[src/rtl/ms_timer_bank_if.sv]
// Control/status bus of ms_timer_bank: per-channel arm/disarm, mode, period and status.
// MS_TIMER_STICKY_EN adds the sticky done flags and their clear strobes.
interface ms_timer_bank_if #(
  parameter int unsigned NUM_CH = 2,
  parameter int unsigned MS_W   = 16
);
  logic                     enable;
  logic [NUM_CH-1:0]        start;
  logic [NUM_CH-1:0]        stop;
  logic [NUM_CH-1:0]        periodic;
  logic [NUM_CH*MS_W-1:0]   period_ms;
  logic [NUM_CH-1:0]        running;
  logic [NUM_CH-1:0]        expired;
  logic [NUM_CH*MS_W-1:0]   elapsed_ms;
`ifdef MS_TIMER_STICKY_EN
  logic [NUM_CH-1:0]        done_clr;
  logic [NUM_CH-1:0]        done;

  modport master (
    output enable, start, stop, periodic, period_ms, done_clr,
    input  running, expired, elapsed_ms, done
  );

  modport slave (
    input  enable, start, stop, periodic, period_ms, done_clr,
    output running, expired, elapsed_ms, done
  );
`else
  modport master (
    output enable, start, stop, periodic, period_ms,
    input  running, expired, elapsed_ms
  );

  modport slave (
    input  enable, start, stop, periodic, period_ms,
    output running, expired, elapsed_ms
  );
`endif
endinterface

[src/rtl/ms_timer_bank.sv]
// Bank of NUM_CH one-shot/periodic millisecond timers sharing one clock-to-ms prescaler.
// Optional feature macro: MS_TIMER_STICKY_EN (sticky per-channel done flags).
module ms_timer_bank #(
  parameter int unsigned NUM_CH      = 2,
  parameter int unsigned CLKS_PER_MS = 50000,
  parameter int unsigned MS_W        = 16
) (
  input  logic           clk,
  input  logic           reset,
  ms_timer_bank_if.slave bus
);

  localparam int unsigned PRE_W = (CLKS_PER_MS > 1) ? $clog2(CLKS_PER_MS) : 1;
  localparam logic [PRE_W-1:0] PRE_LAST = PRE_W'(CLKS_PER_MS - 1);

  typedef enum logic {
    IDLE = 1'b0,
    RUN  = 1'b1
  } state_e;

  logic [PRE_W-1:0]  presc_q, presc_d;
  logic              ms_tick;

  state_e            state_q   [NUM_CH];
  state_e            state_d   [NUM_CH];
  logic [MS_W-1:0]   elapsed_q [NUM_CH];
  logic [MS_W-1:0]   elapsed_d [NUM_CH];
  logic [MS_W-1:0]   period_q  [NUM_CH];
  logic [MS_W-1:0]   period_d  [NUM_CH];
  logic [NUM_CH-1:0] mode_q, mode_d;
  logic [NUM_CH-1:0] expired_q, expired_d;

  logic [MS_W-1:0]   pms_c [NUM_CH];
  logic [NUM_CH-1:0] kill_c, arm_c, adv_c, last_c;

  logic [NUM_CH-1:0]      running_c;
  logic [NUM_CH*MS_W-1:0] elapsed_c;

  // Shared prescaler; frozen while enable is low, never realigned by start.
  always_comb begin
    presc_d = presc_q;
    if (bus.enable) begin
      presc_d = (presc_q == PRE_LAST) ? '0 : presc_q + PRE_W'(1);
    end
  end

  assign ms_tick = bus.enable && (presc_q == PRE_LAST);

  always_ff @(posedge clk) begin
    if (reset) begin
      presc_q <= '0;
    end else begin
      presc_q <= presc_d;
    end
  end

  // Per-channel event decode, priority stop > start > tick.
  always_comb begin
    kill_c = '0;
    arm_c  = '0;
    adv_c  = '0;
    last_c = '0;
    for (int i = 0; i < NUM_CH; i++) begin
      pms_c[i]  = bus.period_ms[i*MS_W +: MS_W];
      kill_c[i] = bus.stop[i] || (bus.start[i] && (pms_c[i] == '0));
      arm_c[i]  = !bus.stop[i] && bus.start[i] && (pms_c[i] != '0);
      adv_c[i]  = (state_q[i] == RUN) && ms_tick && !bus.stop[i] && !bus.start[i];
      last_c[i] = adv_c[i] && (elapsed_q[i] == (period_q[i] - MS_W'(1)));
    end
  end

  // FSM state register.
  always_ff @(posedge clk) begin
    if (reset) begin
      for (int i = 0; i < NUM_CH; i++) begin
        state_q[i] <= IDLE;
      end
    end else begin
      for (int i = 0; i < NUM_CH; i++) begin
        state_q[i] <= state_d[i];
      end
    end
  end

  // FSM next-state logic; only one-shot channels drop to IDLE on completion.
  always_comb begin
    for (int i = 0; i < NUM_CH; i++) begin
      state_d[i] = state_q[i];
      if (kill_c[i]) begin
        state_d[i] = IDLE;
      end else if (arm_c[i]) begin
        state_d[i] = RUN;
      end else if (last_c[i] && !mode_q[i]) begin
        state_d[i] = IDLE;
      end
    end
  end

  // FSM output/datapath logic: elapsed count, latched period/mode, expiry pulse.
  always_comb begin
    mode_d    = mode_q;
    expired_d = '0;
    for (int i = 0; i < NUM_CH; i++) begin
      elapsed_d[i] = elapsed_q[i];
      period_d[i]  = period_q[i];
      if (kill_c[i]) begin
        elapsed_d[i] = '0;
      end else if (arm_c[i]) begin
        elapsed_d[i] = '0;
        period_d[i]  = pms_c[i];
        mode_d[i]    = bus.periodic[i];
      end else if (last_c[i]) begin
        elapsed_d[i] = '0;
        expired_d[i] = 1'b1;
      end else if (adv_c[i]) begin
        elapsed_d[i] = elapsed_q[i] + MS_W'(1);
      end
    end
  end

  always_ff @(posedge clk) begin
    if (reset) begin
      mode_q    <= '0;
      expired_q <= '0;
      for (int i = 0; i < NUM_CH; i++) begin
        elapsed_q[i] <= '0;
        period_q[i]  <= '0;
      end
    end else begin
      mode_q    <= mode_d;
      expired_q <= expired_d;
      for (int i = 0; i < NUM_CH; i++) begin
        elapsed_q[i] <= elapsed_d[i];
        period_q[i]  <= period_d[i];
      end
    end
  end

  // Flatten per-channel registers onto the bus.
  always_comb begin
    running_c = '0;
    elapsed_c = '0;
    for (int i = 0; i < NUM_CH; i++) begin
      running_c[i]                = (state_q[i] == RUN);
      elapsed_c[i*MS_W +: MS_W]   = elapsed_q[i];
    end
  end

  assign bus.running    = running_c;
  assign bus.expired    = expired_q;
  assign bus.elapsed_ms = elapsed_c;

`ifdef MS_TIMER_STICKY_EN
  logic [NUM_CH-1:0] done_q, done_d;

  // Set on the same edge that raises expired; a coincident clear loses.
  always_comb begin
    done_d = (done_q & ~bus.done_clr) | expired_d;
  end

  always_ff @(posedge clk) begin
    if (reset) begin
      done_q <= '0;
    end else begin
      done_q <= done_d;
    end
  end

  assign bus.done = done_q;
`endif

endmodule

[src/flat_wrapper.sv]
// flat-port wrapper written by rule: the top's interface ports become plain ports
module ms_timer_bank_flat 
#(
  parameter int unsigned NUM_CH      = 2,
  parameter int unsigned CLKS_PER_MS = 50000,
  parameter int unsigned MS_W        = 16
)
  (clk, reset, bus_enable, bus_start, bus_stop, bus_periodic, bus_period_ms, bus_running, bus_expired, bus_elapsed_ms);
  ms_timer_bank_if #(.NUM_CH(NUM_CH), .MS_W(MS_W)) bus_i ();
  input  logic clk;
  input  logic reset;
  input wire logic [$bits(bus_i.enable)-1:0] bus_enable;
  input wire logic [$bits(bus_i.start)-1:0] bus_start;
  input wire logic [$bits(bus_i.stop)-1:0] bus_stop;
  input wire logic [$bits(bus_i.periodic)-1:0] bus_periodic;
  input wire logic [$bits(bus_i.period_ms)-1:0] bus_period_ms;
  output wire logic [$bits(bus_i.running)-1:0] bus_running;
  output wire logic [$bits(bus_i.expired)-1:0] bus_expired;
  output wire logic [$bits(bus_i.elapsed_ms)-1:0] bus_elapsed_ms;
  assign bus_i.enable = bus_enable;
  assign bus_i.start = bus_start;
  assign bus_i.stop = bus_stop;
  assign bus_i.periodic = bus_periodic;
  assign bus_i.period_ms = bus_period_ms;
  assign bus_running = bus_i.running;
  assign bus_expired = bus_i.expired;
  assign bus_elapsed_ms = bus_i.elapsed_ms;
  ms_timer_bank #(.NUM_CH(NUM_CH), .CLKS_PER_MS(CLKS_PER_MS), .MS_W(MS_W)) u_core (.clk(clk), .reset(reset), .bus(bus_i));
endmodule
[config.mk]
export PLATFORM = asap7
export DESIGN_NAME = ms_timer_bank_flat
export DESIGN_NICKNAME = d
export VERILOG_FILES = /design/src/rtl/ms_timer_bank_if.sv /design/src/rtl/ms_timer_bank.sv /design/src/flat_wrapper.sv
export SDC_FILE = /design/constraint.sdc
export NUM_CORES = 1
export LEC_CHECK = 0
export BUFFER_PORTS_ARGS = -buffer_cell BUFx2_ASAP7_75t_R
export CAP_MARGIN = 40
export CORE_MARGIN = 3
export CORE_UTILIZATION = 59
export CORNER = BC
export DETAILED_ROUTE_END_ITERATION = 10
export GPL_TIMING_DRIVEN = 0
export PLACE_DENSITY = 0.9
export SKIP_LAST_GASP = 1
export SYNTH_ARGS = -nofsm -noshare
export SYNTH_HDL_FRONTEND = slang
export SYNTH_SLANG_ARGS = --single-unit
[constraint.sdc]
# times in ps, capacitances in fF
create_clock -name clk -period 370 [get_ports clk]
set_input_delay 18.5 -clock clk [delete_from_list [all_inputs] [get_ports clk]]
set_output_delay 18.5 -clock clk [all_outputs]
set_load 0.5 [all_outputs]
==> results.md, run 1 <==
* Vias at 5889
* Worst Skew at 3.59 ps
* Design area at 88.4 sq um
* Hold Startpoint: bus_start[1]
* Crit path kind: flip-flop to flip-flop
* Hold bufs inserted after CTS at 65
* Ys async rst share at 0
* Gate count of the mapped netlist at between 500 and 600
* Die Y at 17.2 um
* Share of post-route cells with drive strength above 1 at 0.462
* DRC errors left at 0
* FMAX at 3560 MHz
* Synth area leader: DFFHQNx1
* Placement Rows at 40
* Tmin final at about 280 ps
* Drt total wl at 1.78 mm
* Wirelength per Cell at 2.21 um
* Period utilisation layout at 0.758
* Slew @ Worst Pin at 51.9 ps
* H-tree level count at 3
* Total gr overflow at 0
* Core Box Area at 120 sq um
* Max Cap Violations at 0
* Slowest cell on the critical path: DFFHQNx1
* Register area at about 25 sq um
* Chip width at 17.2 um
* Critical R2R Launch: u_core.period_q[0][2]
* Post-CTS setup buffer count at 0
* LEAKAGE at 57.4 nW
* Power Density at 8860 nW/um^2
* CTS Root Cell: BUFx4
* Most used cell, CP: AND5x1
* Global placement routability congestion at 0.553
* Crit-path max FO at 10
* Tot GR Track Use at 0.0699
* Dpl ws at 89.9 ps
* Area after DPL at 81.2 sq um
* Filler cells at 580
* Ranking of synthesized cells by area: DFFHQNx1 (34%), XNOR2x2 (9.0%), AND3x1 (6.4%), NAND2x1 (6.1%), OA211x2 (5.7%)
* First-pass GRT wire length at 2.72 mm
* # diodes at 0
* Yosys warnings at 1
* Post-synthesis sequential area ratio at 0.342
* WL M4 at 203 um
* Final setup fails at 0
* Sink Count at 86
* Syn Nets at about 600
* Placed cells at slightly above 700
* Pre-antenna DRT Iters at 4
* Distinct cells, synth at 33
* Top_reg_cell synth: DFFHQNx1
* Total Nets Final at 761
* DR WL M3 at 907 um
* CTS Buf Count at 9
* Max_slew headroom at 0.838
* Maximum vdd drop at 5110 uV
* Top cell type's share of synthesized area at 0.342
* CP startpoint: u_core.period_q[0][2]
* CP arrival at 322 ps
* IO Port Bufs at 76
* Vias per Instance at 7.32
* DRT iter0 DRCs at 82
* Antenna viol nets, final at 0
* CP peak stage delay at 59 ps
* Worst hold path class: input pin to flip-flop
* Initial core utilization at 0.611
* Status: finished, final reports clean
* Hold slack at between 0.5 and 0.6 ps
* CP Data Required Time at 412 ps
* Commonest cells in the netlist: DFFHQNx1 (86), INVx1 (62), AND3x1 (54), NAND2x1 (51), XNOR2x2 (41)
* Final Hold Viols at 0
* CP startpoint kind: flip-flop
* HPWL Detailed at 1.32 mm
* Die area at 294 sq um
* Post-cts sizing count at 0
* Most common cell in the netlist: DFFHQNx1
* Vias in the first global route at 5418
* CTS clock-pin slew for the worst setup and hold paths at 22 ps
* # IOs at 77
* Area grow syn2layout at 20.5%
* Final Slew Violations at 0
* Largest net degree at the start of global routing at 16
* Wl on M2 at a little over 600 um
* Crit end category: flip-flop
* Clock Tree Buf Depth at 2
* RSZ-0062 raised after global routing: no
* Syn avg cell area at 0.130 sq um
* Multi-input gate area at 43.7 sq um
* Final WS setup at 89.4 ps
* CTS tree: built
* Worst skew pair latency at just under 50 ps
* Final non-filler cell total at 805
* Post-Syn Area at 73.4 sq um
* Synthesized flop and latch total at 86
* Worst path cell trace: AND5x2, AND5x1, XNOR2x2, OA211x2, AND5x1, NAND2x2, BUFx3, AND3x2
* Final TNS setup at 0 ps
==> final timing paths <==
path | to | slack, ps | depth (start not counted)
hold / removal | u_core.state_q[0][1] | 0.5 | 4
hold reg to reg | u_core.presc_q[9] | 46 | 2
setup / recovery | u_core.elapsed_q[0][7] | 89 | 8
setup reg to reg | u_core.elapsed_q[0][7] | 89 | 8
==> cells in the final DEF, fill, tap and decap left out, types with 8 or more instances in the layout <==
cell type,n
OA211x2,36
OR5x1,14
OR4x1,18
XNOR2x2,41
BUFx2,163
NOR2x1,11
NAND2x1,51
AND5x1,13
AND2x2,22
DFFHQNx1,86
OR2x2,10
AND4x1,26
INVx1,62
XOR2x2,26
OAI21x1,12
OR3x1,26
OA21x2,8
AND3x1,54
BUFx4,9
==> sequential cells by signal, summed over array words and instances (netlist names) <==
| signal | flops |
|---|---|
| u_core.state_q | 2 |
| u_core.bus.expired | 2 |
| u_core.presc_q | 16 |
| u_core.mode_q | 2 |
| u_core.period_q | 32 |
| u_core.elapsed_q | 32 |
==> worst max-delay path, delay by kind of cell (launching register included) <==
kind	cells	cell delay (ps)
buffers and inverters	1	22
and+or+nand+nor	5	133
xor gates and xnor gates	1	26
AOI/OAI and AO/OA	1	27
DFF	1	59
==> cell families (layout without fill, tap and decap cells) <==
| logic type | count (synthesis) | count (layout) | synth area share |
|---|---|---|---|
| AND/OR/NAND/NOR | 255 | 255 | 0.335 |
| AO/OA/AOI/OAI | 67 | 67 | 0.107 |
| buffers and inverters | 86 | 247 | 0.0628 |
| flip-flops | 86 | 86 | 0.342 |
| XOR/XNOR | 70 | 70 | 0.154 |
==> layout make-up <==
type,instances,share of cell area
flip-flops and latches,86,0.284
clock inverters,5,0.00759
well taps,80,0.0264
plain buffers,24,0.0214
repair buffers,145,0.120
multi-input cells,392,0.494
inverters,62,0.0307
clock buffers,11,0.0167
==> metrics by stage <==
stage	total power, W	util
after floorplan	0.000507	-
after global placement	0.000529	0.676
after detailed placement	0.000531	0.676
after CTS	0.000779	0.733
after global routing	0.000798	0.736
final	0.000783	0.736
==> routing by layer <==
| layer | global-route usage | part of all wire |
|---|---|---|
| M3 | 0.149 | 0.51 |
| M4 | 0.0236 | 0.11 |
| M6 | 0 | 0 |
| M7 | 0 | 0 |
| M2 | 0.144 | 0.35 |
| M5 | 0.0198 | 0.028 |
==> power breakdown <==
group | internal [W] | switching [W]
logic | 0.0000945 | 0.0000672
registers | 0.000360 | 0.0000146
clock network | 0.000110 | 0.000136
total | 0.000565 | 0.000218
Power figures use the tool's default switching activity.
==> run 2, diff against run 1 <==
--- a/config.mk
+++ b/config.mk
@@ -5,14 +5,15 @@
 export SDC_FILE = /design/constraint.sdc
 export NUM_CORES = 1
 export LEC_CHECK = 0
+export ABC_AREA = 1
 export BUFFER_PORTS_ARGS = -buffer_cell BUFx2_ASAP7_75t_R
 export CAP_MARGIN = 40
 export CORE_MARGIN = 3
-export CORE_UTILIZATION = 59
+export CORE_UTILIZATION = 55
 export CORNER = BC
 export DETAILED_ROUTE_END_ITERATION = 10
 export GPL_TIMING_DRIVEN = 0
-export PLACE_DENSITY = 0.9
+export PLACE_DENSITY = 0.87
 export SKIP_LAST_GASP = 1
 export SYNTH_ARGS = -nofsm -noshare
 export SYNTH_HDL_FRONTEND = slang
==> constraint.sdc (replaced) <==
# times in ps, capacitances in fF
create_clock -name clk -period 230 [get_ports clk]
set_input_delay 11.5 -clock clk [delete_from_list [all_inputs] [get_ports clk]]
set_output_delay 11.5 -clock clk [all_outputs]
set_load 0.5 [all_outputs]
==> run 2 against run 1 <==
  * The run now ends with setup timing unresolved
  * Total power up 94%
  * Synthesized area grew 35%
  * Register-to-register slack got worse by 110 ps
  * Non-clock buffer count increased by 75
  * Largest power group unchanged
==> results.md, run 2 <==
* IO Port Bufs at 76
* Pwr Total at approximately 0.0015 W
* Wl on M2 at 817 um
* Antenna viol nets, final at 0
* Slew @ Worst Pin at ~57 ps
* Synthesized flop and latch total at 86
* Syn Nets at 888
* Die Y at 19.4 um
* Top Registers: u_core.elapsed_q: 32 flops, u_core.period_q: 32 flops, u_core.presc_q: 16 flops
* Crit-path max FO at 6
* Share of post-route cells with drive strength above 1 at 0.415
* Period utilisation layout at 1.09
* Final TNS setup at -429 ps
* Crit end category: flip-flop
* Vias in the first global route at between 7000 and 8000
* Maximum vdd drop at about 4200 uV
* Area after DPL at between 100 and 150 sq um
* Largest net degree at the start of global routing at 14
* # IOs at 77
* CTS tree: built
* Post-synthesis sequential area ratio at 0.253
* Post-Syn Area at 99.0 sq um
* Worst Skew at 4.37 ps
* Drt total wl at 2.50 mm
* Synth area leader: DFFHQNx1
* DR WL M3 at 1.28 mm
* Worst hold path class: input pin to flip-flop
* Ranking of synthesized cells by area: DFFHQNx1 (25%), XOR2x2 (9.1%), NOR2x1 (9.0%), NAND2x1 (8.0%), INVx1 (6.9%)
* Power Density at between 10000 and 15000 nW/um^2
* H-tree level count at 3
* Wirelength per Cell at between 2 and 2.5 um
* Distinct cells, synth at 31
* Commonest cells in the netlist: INVx1 (157), NOR2x1 (102), NAND2x1 (90), DFFHQNx1 (86), AOI21x1 (57)
* Die area at 377 sq um
* DRC errors left at 0
* Vias at 8081
* FMAX at 3990 MHz
* Syn avg cell area at between 0.1 and 0.15 sq um
* Tot GR Track Use at 0.0750
* Initial core utilization at 0.573
* CP arrival at 293 ps
* CP Data Required Time at 272 ps
* Gate count of the mapped netlist at ~850
* WL M4 at 292 um
* Final Hold Viols at 0
* Sink Count at 86
* Placed cells at 1019
* Filler cells at 680
* Max Cap Violations at 0
* # diodes at 0
* DRT iter0 DRCs at 146
* Design area at 123 sq um
* Final non-filler cell total at 1177
* Placement Rows at between 40 and 50
* Core Box Area at 173 sq um
* Total gr overflow at 0
* Most frequent cells in the layout: BUFx2 (191), INVx1 (151), NOR2x1 (87)
* Leading cell type in the layout, fill and taps excluded: BUFx2
* Top cell type's share of synthesized area at 0.253
* RSZ-0062 raised after global routing: yes
* Most common cell in the netlist: INVx1
* Final Slew Violations at 0
* Violated checks: setup timing
* Vias per Instance at 6.87
* Area grow syn2layout at 24.3%
* Clock Tree Buf Depth at 2
* LEAKAGE at just under 80 nW
* Ys async rst share at 0
* Dpl ws at -52.1 ps
* CTS Root Cell: BUFx4
* Global placement routability congestion at approximately 0.57
* CTS Buf Count at 9
* Tmin final at 251 ps
* Worst skew pair latency at 51 ps
* Top_reg_cell synth: DFFHQNx1
* Final WS setup at -20.7 ps
* CTS clock-pin slew for the worst setup and hold paths at between 20 and 25 ps
* Max_slew headroom at 0.822
* First-pass GRT wire length at 3.71 mm
* CP startpoint kind: flip-flop
* Pre-antenna DRT Iters at 4
* Final setup fails at 34
* Crit path kind: flip-flop to flip-flop
* Status: finished, violations left
* Total Nets Final at 1117
* HPWL Detailed at 1.64 mm
* Yosys warnings at 1
* Chip width at roughly 19 um
## run 2: stage by stage
step	util	hold WS, ps
2_1_floorplan	-	14.3
3_3_place_gp	0.622	27.6
3_5_place_dp	0.622	27.7
4_1_cts	0.697	0.638
5_1_grt	0.712	1.30
6_report	0.712	1.85
## run 2: final cells by class
cell class                      count  area [sq um]  share of cell area
Timing Repair Buffer              218          16.9               0.137
Buffer                             26          2.11              0.0172
Sequential cell                    86          25.3               0.205
Tap cell                           96          2.80              0.0227
Clock buffer                       15          1.97              0.0160
Multi-Input combinational cell    574          66.8               0.543
Clock inverter                      1        0.0729            0.000592
Inverter                          161          7.19              0.0584
## run 2: layer usage
layer / global-route usage / vias up
M1: - / 3111
M2: 0.149 / 4300
M3: 0.162 / 572
M4: 0.0233 / 96
M5: 0.0267 / 2
M6: 0 / 0
M7: 0 / -
## run 2: kinds of logic (layout without fill, tap and decap cells)
family / Yosys count / after routing / share of synthesized area
buffers and inverters: 187 / 421 / 0.0931
DFF: 86 / 86 / 0.253
AOI/OAI and AO/OA: 169 / 169 / 0.182
and+or+nand+nor: 341 / 341 / 0.368
xor gates and xnor gates: 64 / 64 / 0.104
## run 2: repair_timing
action / in CTS / in global routing
hold endpoints to repair: 44 / 0
gates resized for setup: 24 / 21
setup buffers: 32 / 17
gates cloned: 0 / 2
pin swaps: 17 / 28
hold buffers: 92 / 0
setup endpoints to repair: 34 / 36
## run 2: where the power goes
part	leakage, nW	internal [W]	total (W)	switching (W)
registers	14.6	0.000581	0.000601	0.0000202
clock network	1.68	0.000214	0.000421	0.000206
logic	62.8	0.000228	0.000496	0.000268
total	79.0	0.00102	0.00152	0.000495
## run 2: worst paths after layout
check,slack [ps],from,cells after the start,endpoint
max,-21,u_core.period_q[0][6],12,u_core.elapsed_q[0][2]
min,2,bus_start[1],5,u_core.state_q[0][1]
max reg2reg,-21,u_core.period_q[0][6],12,u_core.elapsed_q[0][2]
min reg2reg,47,u_core.presc_q[1],2,u_core.presc_q[1]
## run 2: worst max-delay path: stages (launching register included)
cell,delay [ps]
DFFHQNx1,53
NAND2x1,21
NOR2x2,15
NAND2x2,22
NOR2x1,14
NAND2x1,14
NAND3x1,10
NAND2x1,11
NOR2x1,11
NAND3x1,17
OAI21x1,17
BUFx3,23
NOR2x1,9
